File: src/rtl/ibis_mapper_pkg.sv
// Shared types and constants for the texture forward-mapper scheduler.
package ibis_mapper_pkg;

    // Scheduler top-level states
    typedef enum logic [1:0] {
        IDLE  = 2'd0,
        RUN   = 2'd1,
        DRAIN = 2'd2
    } state_t;

    // Config select codes; the code doubles as the write_matrix bit index
    localparam logic [2:0] CFG_SEL_A  = 3'd0;
    localparam logic [2:0] CFG_SEL_B  = 3'd1;
    localparam logic [2:0] CFG_SEL_C  = 3'd2;
    localparam logic [2:0] CFG_SEL_D  = 3'd3;
    localparam logic [2:0] CFG_SEL_TX = 3'd4;
    localparam logic [2:0] CFG_SEL_TY = 3'd5;
    localparam int         NUM_CFG    = 6;

    // The forward mapper needs ten enabled cycles per pass
    localparam int         NUM_PHASES = 10;
    localparam logic [3:0] LAST_PHASE = 4'(NUM_PHASES - 1);

    // Matrix reset values: identity with 1.0 encoded as 0x010
    localparam logic [11:0] MATRIX_ONE  = 12'h010;
    localparam logic [11:0] MATRIX_ZERO = 12'h000;

endpackage

File: src/rtl/ibis_mapper_result_buffer.sv
// One-deep valid/ready register slice holding a mapper result.
// A load is accepted unless the slot is full and the consumer is not ready;
// that condition is exported as o_stall so the scheduler can freeze the mapper.
module ibis_mapper_result_buffer #(
    parameter int DW = 32
) (
    input  logic          aclk,
    input  logic          areset,
    input  logic          i_load,
    input  logic [DW-1:0] i_data,
    input  logic          i_ready,
    output logic          o_valid,
    output logic [DW-1:0] o_data,
    output logic          o_stall
);

    logic          r_valid;
    logic [DW-1:0] r_data;

    assign o_stall = r_valid && !i_ready;
    assign o_valid = r_valid;
    assign o_data  = r_data;

    // Slot register: load wins over drain so capture and consume can overlap
    always_ff @(posedge aclk or posedge areset) begin
        if (areset) begin
            r_valid <= 1'b0;
            r_data  <= '0;
        end else if (i_load && !o_stall) begin
            r_valid <= 1'b1;
            r_data  <= i_data;
        end else if (i_ready) begin
            r_valid <= 1'b0;
        end
    end

endmodule

File: src/rtl/ibis_mapper_scheduler.sv
// Walks a rectangular pixel span through the 10-phase forward mapper:
// one pixel issued per pass, each pass's result collected at the next
// phase 0 and presented on a valid/ready stream. Matrix/translate writes
// are held in shadow registers and committed to the mapper on a pass boundary.
module ibis_mapper_scheduler
    import ibis_mapper_pkg::*;
#(
    parameter int TILE_SIZE_POW2 = 5,
    parameter int WIDTH          = 10
) (
    input  logic                        aclk,
    input  logic                        areset,
    input  logic                        start,
    input  logic [WIDTH-1:0]            span_x0,
    input  logic [WIDTH-1:0]            span_y0,
    input  logic [WIDTH-1:0]            span_w,
    input  logic [WIDTH-1:0]            span_h,
    output logic                        busy,
    output logic                        done,
    input  logic                        cfg_valid,
    output logic                        cfg_ready,
    input  logic [2:0]                  cfg_sel,
    input  logic [11:0]                 cfg_data,
    output logic                        mapper_enable,
    output logic [5:0]                  mapper_write_matrix,
    output logic [WIDTH-1:0]            mapper_x,
    output logic [WIDTH-1:0]            mapper_y,
    output logic [11:0]                 mapper_A,
    output logic [11:0]                 mapper_B,
    output logic [11:0]                 mapper_C,
    output logic [11:0]                 mapper_D,
    output logic [WIDTH-1:0]            mapper_tx,
    output logic [WIDTH-1:0]            mapper_ty,
    input  logic [2*TILE_SIZE_POW2-1:0] mapper_map_address,
    input  logic                        mapper_stencil,
    output logic                        out_valid,
    input  logic                        out_ready,
    output logic [WIDTH-1:0]            out_x,
    output logic [WIDTH-1:0]            out_y,
    output logic [2*TILE_SIZE_POW2-1:0] out_address,
    output logic                        out_stencil
);

    localparam int AW = 2 * TILE_SIZE_POW2;
    // Buffer payload: {last, x, y, address, stencil}
    localparam int DW = 1 + 2 * WIDTH + AW + 1;

    // Control state
    state_t               r_state;
    state_t               w_state_next;
    logic [3:0]           r_phase;
    logic [NUM_CFG-1:0]   r_pending;
    logic [NUM_CFG-1:0]   w_pending_next;
    logic                 r_done;

    // Shadow matrix / translate registers
    logic [11:0]          r_a, r_b, r_c, r_d;
    logic [WIDTH-1:0]     r_tx, r_ty;

    // Span walk: latched geometry, issue counters and in-flight pixel
    logic [WIDTH-1:0]     r_x0, r_w, r_h;
    logic [WIDTH-1:0]     r_cnt_x, r_cnt_y;
    logic [WIDTH-1:0]     r_col, r_row;
    logic [WIDTH-1:0]     r_fl_x, r_fl_y;
    logic                 r_inflight;

    // Combinational strobes
    logic                 w_enable;
    logic                 w_phase0;
    logic                 w_capture_req;
    logic                 w_stall;
    logic                 w_load;
    logic                 w_issue;
    logic                 w_commit;
    logic                 w_row_end;
    logic                 w_last_pixel;
    logic                 w_span_empty;
    logic                 w_span_accept;
    logic                 w_cfg_we;
    logic [DW-1:0]        w_buf_in;
    logic [DW-1:0]        w_buf_out;
    logic                 w_buf_last;

    assign w_phase0      = (r_phase == 4'd0);
    // r_inflight is only ever set outside IDLE, so this is a RUN/DRAIN capture point
    assign w_capture_req = w_phase0 && r_inflight;
    assign w_load        = w_capture_req && !w_stall;
    assign w_issue       = (r_state == RUN) && w_phase0 && w_enable;
    assign w_commit      = w_enable && w_phase0;
    assign w_row_end     = (r_col == r_w - 1'b1);
    assign w_last_pixel  = w_row_end && (r_row == r_h - 1'b1);
    assign w_span_empty  = (span_w == '0) || (span_h == '0);
    assign w_span_accept = (r_state == IDLE) && start && !w_span_empty;
    assign w_cfg_we      = cfg_valid && (cfg_sel <= CFG_SEL_TY);

    // Next state and mapper enable; RUN only drops enable while stalled,
    // DRAIN parks the mapper at phase 0 on its capture cycle, IDLE runs a
    // pass only to deliver pending config (and then to finish that pass).
    always_comb begin
        w_state_next = r_state;
        w_enable     = 1'b0;
        case (r_state)
            IDLE: begin
                w_enable = (r_phase != 4'd0) || (r_pending != '0);
                if (start && !w_span_empty) begin
                    w_state_next = RUN;
                end
            end
            RUN: begin
                w_enable = !(w_capture_req && w_stall);
                if (w_enable && w_phase0 && w_last_pixel) begin
                    w_state_next = DRAIN;
                end
            end
            DRAIN: begin
                w_enable = !w_phase0;
                if (w_load) begin
                    w_state_next = IDLE;
                end
            end
            default: begin
                w_state_next = IDLE;
            end
        endcase
    end

    // State register
    always_ff @(posedge aclk or posedge areset) begin
        if (areset) begin
            r_state <= IDLE;
        end else begin
            r_state <= w_state_next;
        end
    end

    // Phase tracks the mapper's internal state: moves only when enabled
    always_ff @(posedge aclk or posedge areset) begin
        if (areset) begin
            r_phase <= 4'd0;
        end else if (w_enable) begin
            r_phase <= (r_phase == LAST_PHASE) ? 4'd0 : r_phase + 4'd1;
        end
    end

    // Per-field pending bits: a write landing on a commit cycle survives it
    for (genvar gi = 0; gi < NUM_CFG; gi++) begin : g_pending
        assign w_pending_next[gi] = (w_cfg_we && (cfg_sel == 3'(gi))) ||
                                    (r_pending[gi] && !w_commit);
    end

    // Pending mask register
    always_ff @(posedge aclk or posedge areset) begin
        if (areset) begin
            r_pending <= '0;
        end else begin
            r_pending <= w_pending_next;
        end
    end

    // Shadow registers; the mapper sees the old value during a same-cycle commit
    always_ff @(posedge aclk or posedge areset) begin
        if (areset) begin
            r_a  <= MATRIX_ONE;
            r_b  <= MATRIX_ZERO;
            r_c  <= MATRIX_ZERO;
            r_d  <= MATRIX_ONE;
            r_tx <= '0;
            r_ty <= '0;
        end else if (w_cfg_we) begin
            case (cfg_sel)
                CFG_SEL_A:  r_a  <= cfg_data;
                CFG_SEL_B:  r_b  <= cfg_data;
                CFG_SEL_C:  r_c  <= cfg_data;
                CFG_SEL_D:  r_d  <= cfg_data;
                CFG_SEL_TX: r_tx <= cfg_data[WIDTH-1:0];
                CFG_SEL_TY: r_ty <= cfg_data[WIDTH-1:0];
                default: ;
            endcase
        end
    end

    // Span walker: latch geometry on start, step raster order on each issue
    always_ff @(posedge aclk or posedge areset) begin
        if (areset) begin
            r_x0    <= '0;
            r_w     <= '0;
            r_h     <= '0;
            r_cnt_x <= '0;
            r_cnt_y <= '0;
            r_col   <= '0;
            r_row   <= '0;
            r_fl_x  <= '0;
            r_fl_y  <= '0;
        end else if (w_span_accept) begin
            r_x0    <= span_x0;
            r_w     <= span_w;
            r_h     <= span_h;
            r_cnt_x <= span_x0;
            r_cnt_y <= span_y0;
            r_col   <= '0;
            r_row   <= '0;
        end else if (w_issue) begin
            r_fl_x <= r_cnt_x;
            r_fl_y <= r_cnt_y;
            if (w_row_end) begin
                r_col   <= '0;
                r_row   <= r_row + 1'b1;
                r_cnt_x <= r_x0;
                r_cnt_y <= r_cnt_y + 1'b1;
            end else begin
                r_col   <= r_col + 1'b1;
                r_cnt_x <= r_cnt_x + 1'b1;
            end
        end
    end

    // In-flight flag: set by an issue, cleared once DRAIN collects the last result
    always_ff @(posedge aclk or posedge areset) begin
        if (areset) begin
            r_inflight <= 1'b0;
        end else if (w_issue) begin
            r_inflight <= 1'b1;
        end else if ((r_state == DRAIN) && w_load) begin
            r_inflight <= 1'b0;
        end
    end

    // Done pulse: empty span accepted, or the span's last result consumed
    always_ff @(posedge aclk or posedge areset) begin
        if (areset) begin
            r_done <= 1'b0;
        end else begin
            r_done <= ((r_state == IDLE) && start && w_span_empty) ||
                      (out_valid && out_ready && w_buf_last);
        end
    end

    assign w_buf_in = {(r_state == DRAIN), r_fl_x, r_fl_y,
                       mapper_map_address, mapper_stencil};

    ibis_mapper_result_buffer #(
        .DW (DW)
    ) u_result_buffer (
        .aclk    (aclk),
        .areset  (areset),
        .i_load  (w_load),
        .i_data  (w_buf_in),
        .i_ready (out_ready),
        .o_valid (out_valid),
        .o_data  (w_buf_out),
        .o_stall (w_stall)
    );

    assign {w_buf_last, out_x, out_y, out_address, out_stencil} = w_buf_out;

    assign busy                = (r_state != IDLE);
    assign done                = r_done;
    assign cfg_ready           = 1'b1;
    assign mapper_enable       = w_enable;
    assign mapper_write_matrix = w_commit ? r_pending : '0;
    // RUN presents the next pixel; DRAIN repeats the last pixel as a dummy
    assign mapper_x            = (r_state == RUN) ? r_cnt_x : r_fl_x;
    assign mapper_y            = (r_state == RUN) ? r_cnt_y : r_fl_y;
    assign mapper_A            = r_a;
    assign mapper_B            = r_b;
    assign mapper_C            = r_c;
    assign mapper_D            = r_d;
    assign mapper_tx           = r_tx;
    assign mapper_ty           = r_ty;

endmodule

File: config.mk
export PLATFORM = ihp-sg13g2
export DESIGN_NAME = ibis_mapper_scheduler
export DESIGN_NICKNAME = d
export VERILOG_FILES = /design/src/rtl/ibis_mapper_pkg.sv /design/src/rtl/ibis_mapper_result_buffer.sv /design/src/rtl/ibis_mapper_scheduler.sv
export SDC_FILE = /design/constraint.sdc
export NUM_CORES = 1
export LEC_CHECK = 0
export ABC_AREA = 1
export BUFFER_PORTS_ARGS = -buffer_cell sg13g2_buf_4
export CAP_MARGIN = 40
export CORE_MARGIN = 20
export CORE_UTILIZATION = 40
export DETAILED_ROUTE_END_ITERATION = 7
export MAX_ROUTING_LAYER = Metal4
export SLEW_MARGIN = 20
export SYNTH_ARGS = -nofsm -noshare
export SYNTH_HDL_FRONTEND = slang
export SYNTH_SLANG_ARGS = --single-unit
File: constraint.sdc
create_clock -name aclk -period 6.3 [get_ports aclk]
set_clock_uncertainty 0.15 [all_clocks]
set_input_delay 0.63 -clock aclk [delete_from_list [all_inputs] [get_ports aclk]]
set_output_delay 0.63 -clock aclk [all_outputs]
set_load 0.02 [all_outputs]
==> run summary, run 1 <==
For this run, the total global-route usage over all layers was measured as 10.3%. In this run, the number of DRC markers left after iteration 0 of detailed routing was 327. The number of gates resized after CTS was 0. The tools report the worst-case clock buffer depth as 3. STA classifies the critical path startpoint as a flip-flop.

The max-fanout violation count came out at 0. Synthesis produced a netlist with a net count of 1,274. Maximum vdd ir drop: 2.20 mV. The netlist uses 31 different library cells. The kind of capture point of the worst setup path is a primary output. At the pin with the least slew margin, the transition time is 0.288 ns. The run gives 0 as the number of hold violations in the final report. The detailed-routed wire length on Metal4 was 253 um; the number of antenna cells inserted was 0. The logs give 37.0 mm for the total length of routed wires and 0.0646 mm^2 for the area of the die. After layout, the minimum clock period comes to 2.54 ns. Along the worst path, the maximum fanout reaches 8. Max-slew violation count: 0. The cell area that synthesis handed to floorplanning was 0.0183 mm^2. Clock-pin slew was measured on the worst setup and hold paths at 0.03 ns. The total number of nets in the final design was 1,513; the remaining antenna violation count was 0. The sequential group share of total power came out at 52.5%.

The multiplexer share of the synthesized area is 1.68%, and the proportion of total power due to net switching is 25.1%. After synthesis, the cell types taking the most area are sg13g2_dfrbpq_1, sg13g2_nand2_1, sg13g2_o21ai_1. The first-pass GRT wire length is 57.4 mm, and the wire length on Metal2 is 19.5 mm. Headroom to the max-slew limit came out at 88.5%. The type of the worst setup path is flip-flop to primary output. Hold repair after CTS inserted 0 buffers. The worst hold path belongs to the class flip-flop to flip-flop. The number of register bits inferred by synthesis was 205. After synthesis, the largest family of logic cells by area is simple AND/OR/NAND/NOR gates. The number of buffers added on ports works out to 199. Synthesis produced 1,203 cells. The tools report the placed cell count as 1,409.

Number of standard cells in the layout, taps in and fillers out: 1,443. The flow ran to the end, and the final reports show no timing, DRC or antenna violations. The number of setup buffers added after CTS is 0. Setup repair after global routing left no endpoint under its margin. Number of synthesis warnings: 1. The H-tree was split into 2 levels.

The logs give 22.8% for the clock share of power and 31 for the number of buffers created by CTS. The completed layout was analyzed and its total power is 0.00478 W. For this design the top-level I/O count stands at 201. In the routed design, unresolved DRC markers number 0.

The leakage component of the power was 1520 nW; the detailed-placement wirelength estimate was 29.7 mm. For the worst setup path, the data arrival time is 1.76 ns. TritonCTS built the clock tree.

The root buffer cell chosen for the clock tree is sg13g2_buf_8. For the final routed database, the setup TNS stands at 0 ns. The number of global-route vias before repair was 8,609. The power per cell area works out to 212 mW/mm^2. The routed layout has 8,187 vias. The tools report the cell area after layout as 0.0226 mm^2.

Die boundary height: 254 um. The required time of the critical path was 5.52 ns; the share of the clock period used by the worst path was 40.2%. The synthesized netlist devotes 22.0% of its cell area to simple gates.

The logs give 0 for the initial antenna violation count and 394 MHz for the maximum operating frequency. The logs give 0.0444 mm^2 for the total core area and 205 for the clock sink count. The most used flip-flop cell after synthesis is sg13g2_dfrbpq_1. For the last weighted congestion value of the routability-driven placer, the log shows 0.670. Entering global routing, the biggest net connects 9 pins.

The run gives 4 as the number of iterations in the first detailed-routing pass. A synthesized cell averages 15.2 um^2. The tool flagged a number of max-cap violations equal to 0. For the proportion of synthesized chip area in sequential cells, the log shows 54.8%.

Cell-internal power: 0.00358 W. The share of final-layout standard cells stronger than drive strength 1 is 17.8%, and the share of power burned in combinational logic is 24.7%. The die is 254 um wide. The average wire per cell in the routed design was 25.6 um.

Setup violations remaining at the end of the flow were counted as 0. The logs give 0.30 ns for the clock latency of the later-clocked register in the worst-skew pair and 0 for the tap cell instance count. In this run the cell area measured after placement is 0.0212 mm^2.

The synthesis-to-layout area growth works out to 23.1%. The initial utilization of the core area, before any placement, comes to 41.3%. The share of Yosys cell area claimed by the top area cell type was 54.8%. Leading area contributor after synthesis: sg13g2_dfrbpq_1.

The logs give 0.00120 W for the switching power and 0.136 ns for the worst-case hold slack. The floorplan has 55 rows. The run gives 17.3 mm as the total Metal3 wirelength after detailed routing. The complex-gate fraction of the synthesized area was 10.5%; the ratio of routed vias to standard cells was 5.67.

After Yosys synthesis, XOR and XNOR cells account for 3.01% of the synthesized area. Overflow left after global routing: 0.
-- worst max-delay path: stages, from the launching register on --
cell and delay, ns:
sg13g2_dfrbpq_1 0.21, sg13g2_nor2b_1 0.15, sg13g2_buf_1 0.22, sg13g2_buf_1 0.22
sg13g2_buf_1 0.19, sg13g2_buf_1 0.17, sg13g2_nand2_1 0.08, sg13g2_o21ai_1 0.07
sg13g2_buf_4 0.14
-- per-layer routing --
layer,part of all wire (%),up-vias,track usage (%)
Metal1,-,4432,-
Metal5,0,-,-
Metal2,53,3696,17.6
Metal4,0.68,0,0
Metal3,47,59,12.7
-- cell families (layout without fill, tap and decap cells) --
family / Yosys count / in the layout
buffers and inverters: 218 / 458
AO/OA/AOI/OAI: 209 / 209
multiplexers: 17 / 17
other: 1 / 1
XOR/XNOR: 38 / 38
AND/OR/NAND/NOR: 515 / 515
flip-flops: 205 / 205
-- flip-flops by register name, summed over array words and instances (netlist names), 6 cells and up --
register	flops
mapper_C	12
r_row	10
u_result_buffer.o_data	32
r_h	10
mapper_D	12
r_fl_y	10
r_pending	6
mapper_A	12
r_w	10
mapper_ty	10
r_cnt_x	10
mapper_B	12
mapper_tx	10
r_col	10
r_cnt_y	10
r_x0	10
r_fl_x	10
-- power by group through the flow --
| stage | Sequential, W | Clock (W) | Combinational (W) |
|---|---|---|---|
| after floorplan | 0.00252 | 0 | 0.000750 |
| after global placement | 0.00252 | 0 | 0.00118 |
| after detailed placement | 0.00253 | 0 | 0.00119 |
| after CTS | 0.00252 | 0.00111 | 0.00120 |
| after global routing | 0.00255 | 0.00115 | 0.00131 |
| final | 0.00251 | 0.00109 | 0.00118 |
-- cell usage in the layout, fill, tap and decap left out, drive strengths merged --
cell and instances:
nand2b 9, nand2 334, nor2b 11, nor4 2, a21o 2, o21ai 166, xnor2 33, and3 1
or2 1, dfrbpq 205, nor3 16, mux2 17, and2 3, nor2 78, inv 129, xor2 5
tiehi 1, nand4 7, a22oi 11, nand3 52, buf 329, a21oi 30, nand3b 1
-- synthesized netlist by cell type, types with 2 or more instances --
cell,instances
sg13g2_a21o_1,2
sg13g2_a21oi_1,29
sg13g2_a22oi_1,11
sg13g2_and2_1,3
sg13g2_buf_1,73
sg13g2_buf_2,8
sg13g2_buf_4,4
sg13g2_buf_8,4
sg13g2_dfrbpq_1,205
sg13g2_inv_1,127
sg13g2_inv_4,2
sg13g2_mux2_1,17
sg13g2_nand2_1,319
sg13g2_nand2_2,15
sg13g2_nand2b_1,9
sg13g2_nand3_1,52
sg13g2_nand4_1,7
sg13g2_nor2_1,74
sg13g2_nor2_2,4
sg13g2_nor2b_1,11
sg13g2_nor3_1,14
sg13g2_nor3_2,2
sg13g2_nor4_1,2
sg13g2_o21ai_1,166
sg13g2_xnor2_1,33
sg13g2_xor2_1,5
-- stage by stage --
stage,worst slack (ns),util (%)
after global routing,3.58,50.8
after detailed placement,3.71,47.7
after global placement,3.81,47.7
final,3.76,50.8
after CTS,3.72,50.8
after floorplan,1.84,-
-- cell type report --
| type | instances | area (um^2) |
|---|---|---|
| Multi-Input combinational cell | 779 | 6820 |
| Fill cell | 2533 | 21800 |
| Clock buffer | 34 | 1410 |
| Tie cell | 1 | 7.26 |
| Timing Repair Buffer | 295 | 3590 |
| Sequential cell | 205 | 10000 |
| Inverter | 129 | 713 |
-- path summary, 6_finish.rpt --
check / start / slack [ns] / endpoint / cells after the start
worst max register to register: r_state[0] / 4.21 / r_cnt_x[2] / 11
worst min-delay path: r_fl_x[5] / 0.14 / r_fl_x[5] / 2
max in group asynchronous: areset / 4.25 / mapper_ty[8] / 7
worst min register to register: r_fl_x[5] / 0.14 / r_fl_x[5] / 2
min in group asynchronous: areset / 0.47 / u_result_buffer.o_data[17] / 2
worst max-delay path: r_state[0] / 3.76 / mapper_y[6] / 8
Note: power is estimated with default switching activity, not from simulation.
==> run 2, diff against run 1 <==
--- a/config.mk
+++ b/config.mk
@@ -5,7 +5,7 @@
 export SDC_FILE = /design/constraint.sdc
 export NUM_CORES = 1
 export LEC_CHECK = 0
-export ABC_AREA = 1
+export ABC_AREA = 0
 export BUFFER_PORTS_ARGS = -buffer_cell sg13g2_buf_4
 export CAP_MARGIN = 40
 export CORE_MARGIN = 20
==> constraint.sdc (replaced) <==
create_clock -name aclk -period 2.3 [get_ports aclk]
set_clock_uncertainty 0.15 [all_clocks]
set_input_delay 0.23 -clock aclk [delete_from_list [all_inputs] [get_ports aclk]]
set_output_delay 0.23 -clock aclk [all_outputs]
set_load 0.02 [all_outputs]
==> run 2 against run 1 <==
Against the previous run: core utilization up 1.7 points; combinational power increased by 98%; sequential cell count unchanged; critical path type is now flip-flop to flip-flop; highest routed layer unchanged.
==> run summary, run 2 <==
The run finished with clean final reports. Among all cell types in the netlist, the one instantiated most often is sg13g2_dfrbpq_1. The area of the die is 0.0629 mm^2 (-2.7%), and the minimum period implied by the final worst setup slack is 2.17 ns. The number of global-route vias before repair was 7,538 (-12%); the share of Yosys cell area claimed by the top area cell type was 56.5% (+1.8 points).

The number of buffers added to fix hold violations after cts was 65 (+65). The startpoint identified for the worst hold timing path is start. The max-slew violation count is 0 (unchanged), and the arrival time reported for the critical path endpoint is 2.21 ns (+0.45 ns). The number of buffers added on ports was 199 (unchanged); the last weighted congestion value of the routability-driven placer was 0.617 (-7.9%). The ratio of routed vias to standard cells works out to 6.01 (+5.9%). The number of flip-flops in the largest register was 32 (unchanged); the number of maximum-capacitance violations was 0 (unchanged).

The total length of routed wires was 36.6 mm (-1.2%). For the number of buffers created by CTS, the log shows 31 (unchanged). The tools report the post-cts sizing count as 0 (unchanged). Number of filler instances in the final layout: 2,288 (-9.7%). The buffers inserted during post-CTS setup optimization was 0 (unchanged); the wire length on Metal2 was 19.3 mm (-0.53%). The number of different library cells in the post-synthesis netlist is 30 (-3.2%), and the critical-path maximum fanout is 8 (unchanged).

The share of the clock period used by the worst path is 94.4%, and the worst slew margin relative to its limit is 84.2% (-4.4 points). The initial detailed-routing violation count was 224 (-31%); the total Metal3 wirelength after detailed routing was 17.1 mm (-1.1%). The tools report the terminus of the critical flop-to-flop path as r_cnt_x[0]. The initial antenna violation count was 0 (unchanged); the proportion of synthesized chip area in sequential cells was 56.5% (+1.8 points). For hold timing, the worst endpoint is done. The number of H-tree levels was 2 (unchanged).

The number of antenna cells inserted was 0 (unchanged); the number of hold violations in the final report was 0 (unchanged). The clock slew seen by the registers of the worst setup and hold paths was 0.03 ns (about the same); the total routing usage reported by global routing was 10.4% (+0.070 points). The cell area after layout is 0.0230 mm^2 (+1.8%). The overflow left after global routing was 0 (unchanged).

Number of iterations in the first detailed-routing pass: 4 (unchanged). Setup repair after global routing left no endpoint under its margin. The post-synthesis net count is 943 (-26%). Clock tree synthesis selected as its root buffer the cell sg13g2_buf_8.

In this run the worst hold path is classified as input port to flip-flop. The kind of capture point of the worst setup path was a flip-flop. For the leakage component of the power, the log shows 1500 nW (-1.4%). Initial standard-cell utilization of the core: 40.6% (-0.66 points). The top layer used by detailed routing was Metal4. The worst-case clock buffer depth is 3 (unchanged), and the maximum vdd ir drop is 6.86 mV (+210%). The tools report the summed negative setup slack over all endpoints as 0 ns (unchanged).

Detailed-placement wirelength estimate: 28.5 mm (-4.0%). The commonest cells after synthesis are sg13g2_dfrbpq_1, sg13g2_mux2_1, sg13g2_buf_1. Traced cell by cell, the critical path runs through or4_1 -> nor4_1 -> mux2_1 -> nor4_2 -> buf_1 -> buf_1 -> buf_1 -> nand3_1 -> a21o_1 -> nand3_1. The slew at the pin closest to its max-slew limit works out to 0.397 ns (+0.109 ns).

The number of standard cells in the layout, taps in and fillers out was 1,154 (-20%); the die width was 251 um (-1.3%). The remaining antenna violation count was 0 (unchanged). The worst setup path is launched from a flip-flop. The logs give 872 (-28%) for the number of instances in the synthesized netlist and 0 (unchanged) for the max-fanout violation count. The post-placement cell area was 0.0205 mm^2 (-3.1%); the tap cell instance count was 0 (unchanged). The number of cells on the worst hold path came out at 4 (+2). The tools report the placed cell count as 1,055 (-25%). The depth of the most critical reg-to-reg path works out to 10 (-1). The number of top-level pins is 201 (unchanged), and the number of register bits inferred by synthesis is 205 (unchanged).

The detailed-routed wire length on Metal4 was 117 um (-54%); the share of final-layout standard cells stronger than drive strength 1 was 21.2% (+3.4 points). In the synthesized netlist the dominant register cell turns out to be sg13g2_dfrbpq_1. Dominant cell type by count on the critical path: sg13g2_buf_1. The logs give 0.0178 mm^2 (-3.1%) for the combined area of all synthesized cells and 0.30 ns (about the same) for the clock latency of the later-clocked register in the worst-skew pair. The tools report the total core area as 0.0437 mm^2 (-1.6%). The total number of nets in the final design is 1,224 (-19%). The power per cell area works out to 489 mW/mm^2 (+130%). The required time of the critical path is 2.33 ns (-3.19 ns), and the first-pass GRT wire length is 55.2 mm (-3.9%). The die boundary height works out to 251 um (-1.3%). The number of synthesis warnings was 1 (unchanged); the total power of the final layout was 0.0112 W (+140%). The area growth from synthesis to layout is 29.4%. The pin count of the biggest net entering global routing was 9 (unchanged); the number of buffers and inverters on the critical path was 3 (-2). The setup slack on the worst flop-to-flop path came out at 0.13 ns (-4.08 ns). For this run, the top clock speed supported by timing is 460 MHz. The library cells used most frequently in the layout, excluding fill and tap cells, are sg13g2_dfrbpq_1, sg13g2_buf_4, sg13g2_mux2_1.

On the critical path, the stage with the largest delay is an instance of sg13g2_or4_1. The commonest non-fill, non-tap cell in the layout is sg13g2_dfrbpq_1. The number of setup violations in the final report was 0 (unchanged). Number of design rule violations left after detail routing: 0 (unchanged). The critical path's largest stage delay was 0.26 ns (+0.04 ns).

After synthesis, the cell types taking the most area are sg13g2_dfrbpq_1, sg13g2_mux2_1, sg13g2_buf_1. The leading area contributor after synthesis was sg13g2_dfrbpq_1. The tools report the via count as 6,932 (-15%).

TritonCTS built the clock tree. The clock sink count came out at 205 (unchanged). The setup path with the least slack is of type flip-flop to flip-flop. The synthesized area per cell was 20.4 um^2 (+34%).

The standard-cell row count was 55 (unchanged); the average wire per cell in the routed design was 31.7 um (+24%). The cell family with the largest share of critical-path delay was simple AND/OR/NAND/NOR gates. Start of the worst register-to-register path: r_w[1].
-- run 2: report_power, final --
part	total, W	internal (W)	switching, W
logic	0.00234	0.00123	0.00111
clock network	0.00298	0.00195	0.00103
registers	0.00592	0.00562	0.000303
total	0.0112	0.00879	0.00245
-- run 2: kinds of logic (layout without fill, tap and decap cells) --
kind of cell	count (synthesis)	count (layout)	synth area share [%]
simple gates	211	211	11.1
xor+xnor	36	36	2.94
compound gates	117	117	6.47
mux	173	173	17.7
buf+inv	129	411	5.24
other cells	1	1	0.0409
flops	205	205	56.5
-- run 2: routing by layer --
layer,vias to the layer above,global-route usage (%)
Metal1,3734,-
Metal2,3169,18.1
Metal3,29,12.5
Metal4,0,0
Metal5,-,-
-- run 2: worst max-delay path by stage --
stage / from / end / slack, ns / cells after the start
after floorplan: r_w[1] / r_row[9] / 0.46 / 9
after global placement: r_w[1] / r_cnt_x[0] / 0.22 / 10
after detailed placement: r_w[1] / r_cnt_x[0] / 0.15 / 10
after CTS: r_w[1] / r_cnt_x[0] / 0.14 / 10
after global routing: r_w[1] / r_cnt_y[7] / 0.02 / 9
final: r_w[1] / r_cnt_x[0] / 0.13 / 10
-- run 2: area by class of cell --
class / instances / area (um^2) / area share, %
inverter: 23 / 131 / 0.568
tie: 1 / 7.26 / 0.0316
sequential: 205 / 10000 / 43.7
timing repair buffer: 354 / 4610 / 20.1
multi-input combinational: 537 / 6780 / 29.5
clock buffer: 34 / 1410 / 6.14
-- run 2: worst min-delay path, delay by kind of cell --
kind	cells	cell delay (ns)
buffers and inverters	1	0.06
AO/OA/AOI/OAI	1	0.05
AND/OR/NAND/NOR	2	0.11
-- run 2: metrics by stage --
stage / setup WS [ns] / hold WS [ns] / util (%)
6_report: 0.128 / 0.0349 / 52.6
5_1_grt: 0.0230 / 0.0465 / 52.6
4_1_cts: 0.140 / 0.0274 / 52.6
3_5_place_dp: 0.149 / 0.135 / 46.9
3_3_place_gp: 0.218 / 0.127 / 46.9
2_1_floorplan: 0.457 / 0.113 / -
==> run 3, diff against run 2 <==
==> constraint.sdc (replaced) <==
create_clock -name aclk -period 2.3 [get_ports aclk]
set_clock_uncertainty 0.15 [all_clocks]
set_input_delay 0.575 -clock aclk [delete_from_list [all_inputs] [get_ports aclk]]
set_output_delay 0.575 -clock aclk [all_outputs]
set_load 0.02 [all_outputs]
==> run 3 against run 2 <==
Against the previous run: sequential power barely moved; combinational power fell by 2%; worst hold slack improved by 0.11 ns; non-clock buffer count fell by 59; critical path type is now input port to primary output; critical endpoint is now mapper_write_matrix[0].
==> run summary, run 3 (synthesized netlist as in run 2, its figures left out) <==
The flow ran to the end, and the final reports show no timing, DRC or antenna violations. The number of design rule violations left after detail routing is 0 (unchanged), and the first-pass GRT wire length is 53.8 mm (-2.5%). For the remaining antenna violation count, the log shows 0 (unchanged).

The tools report the setup slack on the worst flop-to-flop path as 0.22 ns (+0.09 ns). The initial antenna violation count came out at 0 (unchanged). The worst slew margin relative to its limit was 86.5% (+2.3 points). For this design, the slowest cell found on the critical path is sg13g2_or2_1.

The number of H-tree levels was 2 (unchanged). The max-fanout violation count is 0 (unchanged), and the number of maximum-capacitance violations is 0 (unchanged). The required time of the critical path was 1.57 ns (-0.76 ns). The run gives 1,165 (-4.8%) as the total number of nets in the final design.

The startpoint type of the worst setup path was an input port. For the number of top-level pins, the log shows 201 (unchanged). TritonCTS built the clock tree.

For the number of antenna cells inserted, the log shows 0 (unchanged). The tools report the worst-case hold slack as 0.142 ns (+0.107 ns). The most critical setup path has its endpoint at mapper_write_matrix[0].

Slew at the pin closest to its max-slew limit: 0.340 ns (-0.0576 ns). The area of the die is 0.0629 mm^2 (unchanged). The clock slew seen by the registers of the worst setup and hold paths works out to 0.03 ns (about the same). The kind of capture point of the worst setup path is a primary output. The number of global-route vias before repair is 7,284 (-3.4%), and the clock latency of the later-clocked register in the worst-skew pair is 0.30 ns (about the same). The maximum vdd ir drop is 14.7 mV (+110%), and the max-slew violation count is 0 (unchanged).

Leaving out fill and tap cells, the most frequent cells in the layout are sg13g2_dfrbpq_1, sg13g2_buf_4, sg13g2_mux2_1. The average wire per cell in the routed design is 32.9 um (+3.7%), and the clock sink count is 205 (unchanged). The number of buffers created by CTS was 31 (unchanged); the synthesis-to-layout area growth was 24.1%. The ratio of routed vias to standard cells is 6.19 (+3.1%). The die boundary height came out at 251 um (unchanged). The tools report the total routing usage reported by global routing as 10.3% (-0.16 points). For the detailed-routed wire length on Metal4, the log shows 451 um (+290%). The number of flip-flops in the largest register works out to 32 (unchanged).

The tools report the launching element of the worst setup path as out_ready. The detailed-placement wirelength estimate was 28.4 mm (-0.40%). The tools report the overflow left after global routing as 0 (unchanged). The number of hold violations in the final report was 0 (unchanged); the standard-cell row count was 55 (unchanged). The depth of the most critical reg-to-reg path is 8 (-2), and the tap cell instance count is 0 (unchanged). The minimum period implied by the final worst setup slack was 2.10 ns (-0.0678 ns). The run gives 40.6% (unchanged) as the initial standard-cell utilization of the core. The critical path's largest stage delay is 0.18 ns (-0.08 ns), and the summed negative setup slack over all endpoints is 0 ns (unchanged). In this run the critical register-to-register path is captured at r_row[7].

The worst setup path is of the input port to primary output kind. The leakage component of the power is 1520 nW (+1.9%), and the number of setup violations in the final report is 0 (unchanged). The power per cell area was 508 mW/mm^2 (+3.8%). Setup repair after global routing left no endpoint under its margin.

The number of buffers added on ports is 199 (unchanged), and the initial detailed-routing violation count is 238 (+6.3%). Die width: 251 um (unchanged). For the total core area, the log shows 0.0437 mm^2 (unchanged).

The worst register-to-register path begins at r_w[1]. The share of the clock period used by the worst path is 91.5% (-2.9 points), and the last weighted congestion value of the routability-driven placer is 0.613 (-0.65%). The pin count of the biggest net entering global routing is 9 (unchanged).

The maximum operating frequency was 475 MHz (+3.2%). The signal on the critical path passes through buf_4 -> nor2b_1 -> nand2_1 -> o21ai_1 -> or2_1 -> nor2_1 -> buf_4. Worst hold-check path type: flip-flop to flip-flop. The share of final-layout standard cells stronger than drive strength 1 was 23.8% (+2.6 points).

The dominant cell type by count on the critical path is sg13g2_buf_4. Clock tree root buffer cell: sg13g2_buf_8. Worst-case clock buffer depth: 3 (unchanged). The critical-path maximum fanout is 6 (-2). The via count was 6,781 (-2.2%). The tools report the total Metal3 wirelength after detailed routing as 17.4 mm (+1.8%).

Number of iterations in the first detailed-routing pass: 4 (unchanged). The logs give 36.0 mm (-1.6%) for the total length of routed wires and 1.38 ns (-0.83 ns) for the arrival time reported for the critical path endpoint. Leaving out fill and tap cells, the most frequent cell in the layout is sg13g2_dfrbpq_1. Wire length on Metal2: 18.1 mm (-6.3%).
==> run 3: worst min path at each step <==
| stage | from | to | slack (ns) | depth (start not counted) |
|---|---|---|---|---|
| floorplan | mapper_A[4] | mapper_A[4] | 0.11 | 2 |
| global placement | mapper_A[4] | mapper_A[4] | 0.12 | 2 |
| detailed placement | mapper_A[4] | mapper_A[4] | 0.13 | 2 |
| CTS | mapper_A[4] | mapper_A[4] | 0.14 | 2 |
| global route | mapper_A[4] | mapper_A[4] | 0.15 | 2 |
| finish | mapper_A[4] | mapper_A[4] | 0.14 | 2 |
==> run 3: power by group <==
group / internal, W / total (W) / switching, W
logic: 0.00118 / 0.00229 / 0.00111
registers: 0.00562 / 0.00592 / 0.000303
clock network: 0.00195 / 0.00298 / 0.00103
==> run 3: layer usage <==
metal   GRT usage [%]  vias to the layer above  share of wire, %
Metal5              -                        -                 0
Metal2           17.1                     3106                50
Metal4          0.153                        0               1.3
Metal3           12.8                       61                48
Metal1              -                     3614                 -
==> run 3: what timing repair did <==
item	CTS	global route
setup buffers	0	0
endpoints found under the setup margin	0	10
resized for setup	0	2
hold buffers	0	0
==> run 3: through the flow <==
stage / utilization [%] / worst slack [ns] / cell area (um^2) / cells / power, W
CTS: 50.4 / 0.0653 / 22000 / 1095 / 0.0113
floorplan: - / 0.396 / 17800 / 872 / 0.00728
global placement: 47.2 / 0.148 / 20600 / 1061 / 0.00824
finish: 50.4 / 0.196 / 22000 / 1095 / 0.0112
detailed placement: 47.2 / 0.159 / 20600 / 1061 / 0.00827
global route: 50.4 / 0.0281 / 22000 / 1095 / 0.0116
==> run 3: layout make-up <==
| type | count | area [um^2] |
|---|---|---|
| fill | 2409 | 21700 |
| inverter | 23 | 131 |
| sequential | 205 | 10000 |
| clock buffer | 34 | 1410 |
| multi-input combinational | 537 | 6790 |
| timing repair buffer | 295 | 3650 |
| tie | 1 | 7.26 |
==> run 3: worst max-delay path: cells and delay by family <==
kind / cells / cell delay, ns
AOI/OAI and AO/OA: 1 / 0.17
buffers and inverters: 2 / 0.15
and+or+nand+nor: 4 / 0.49
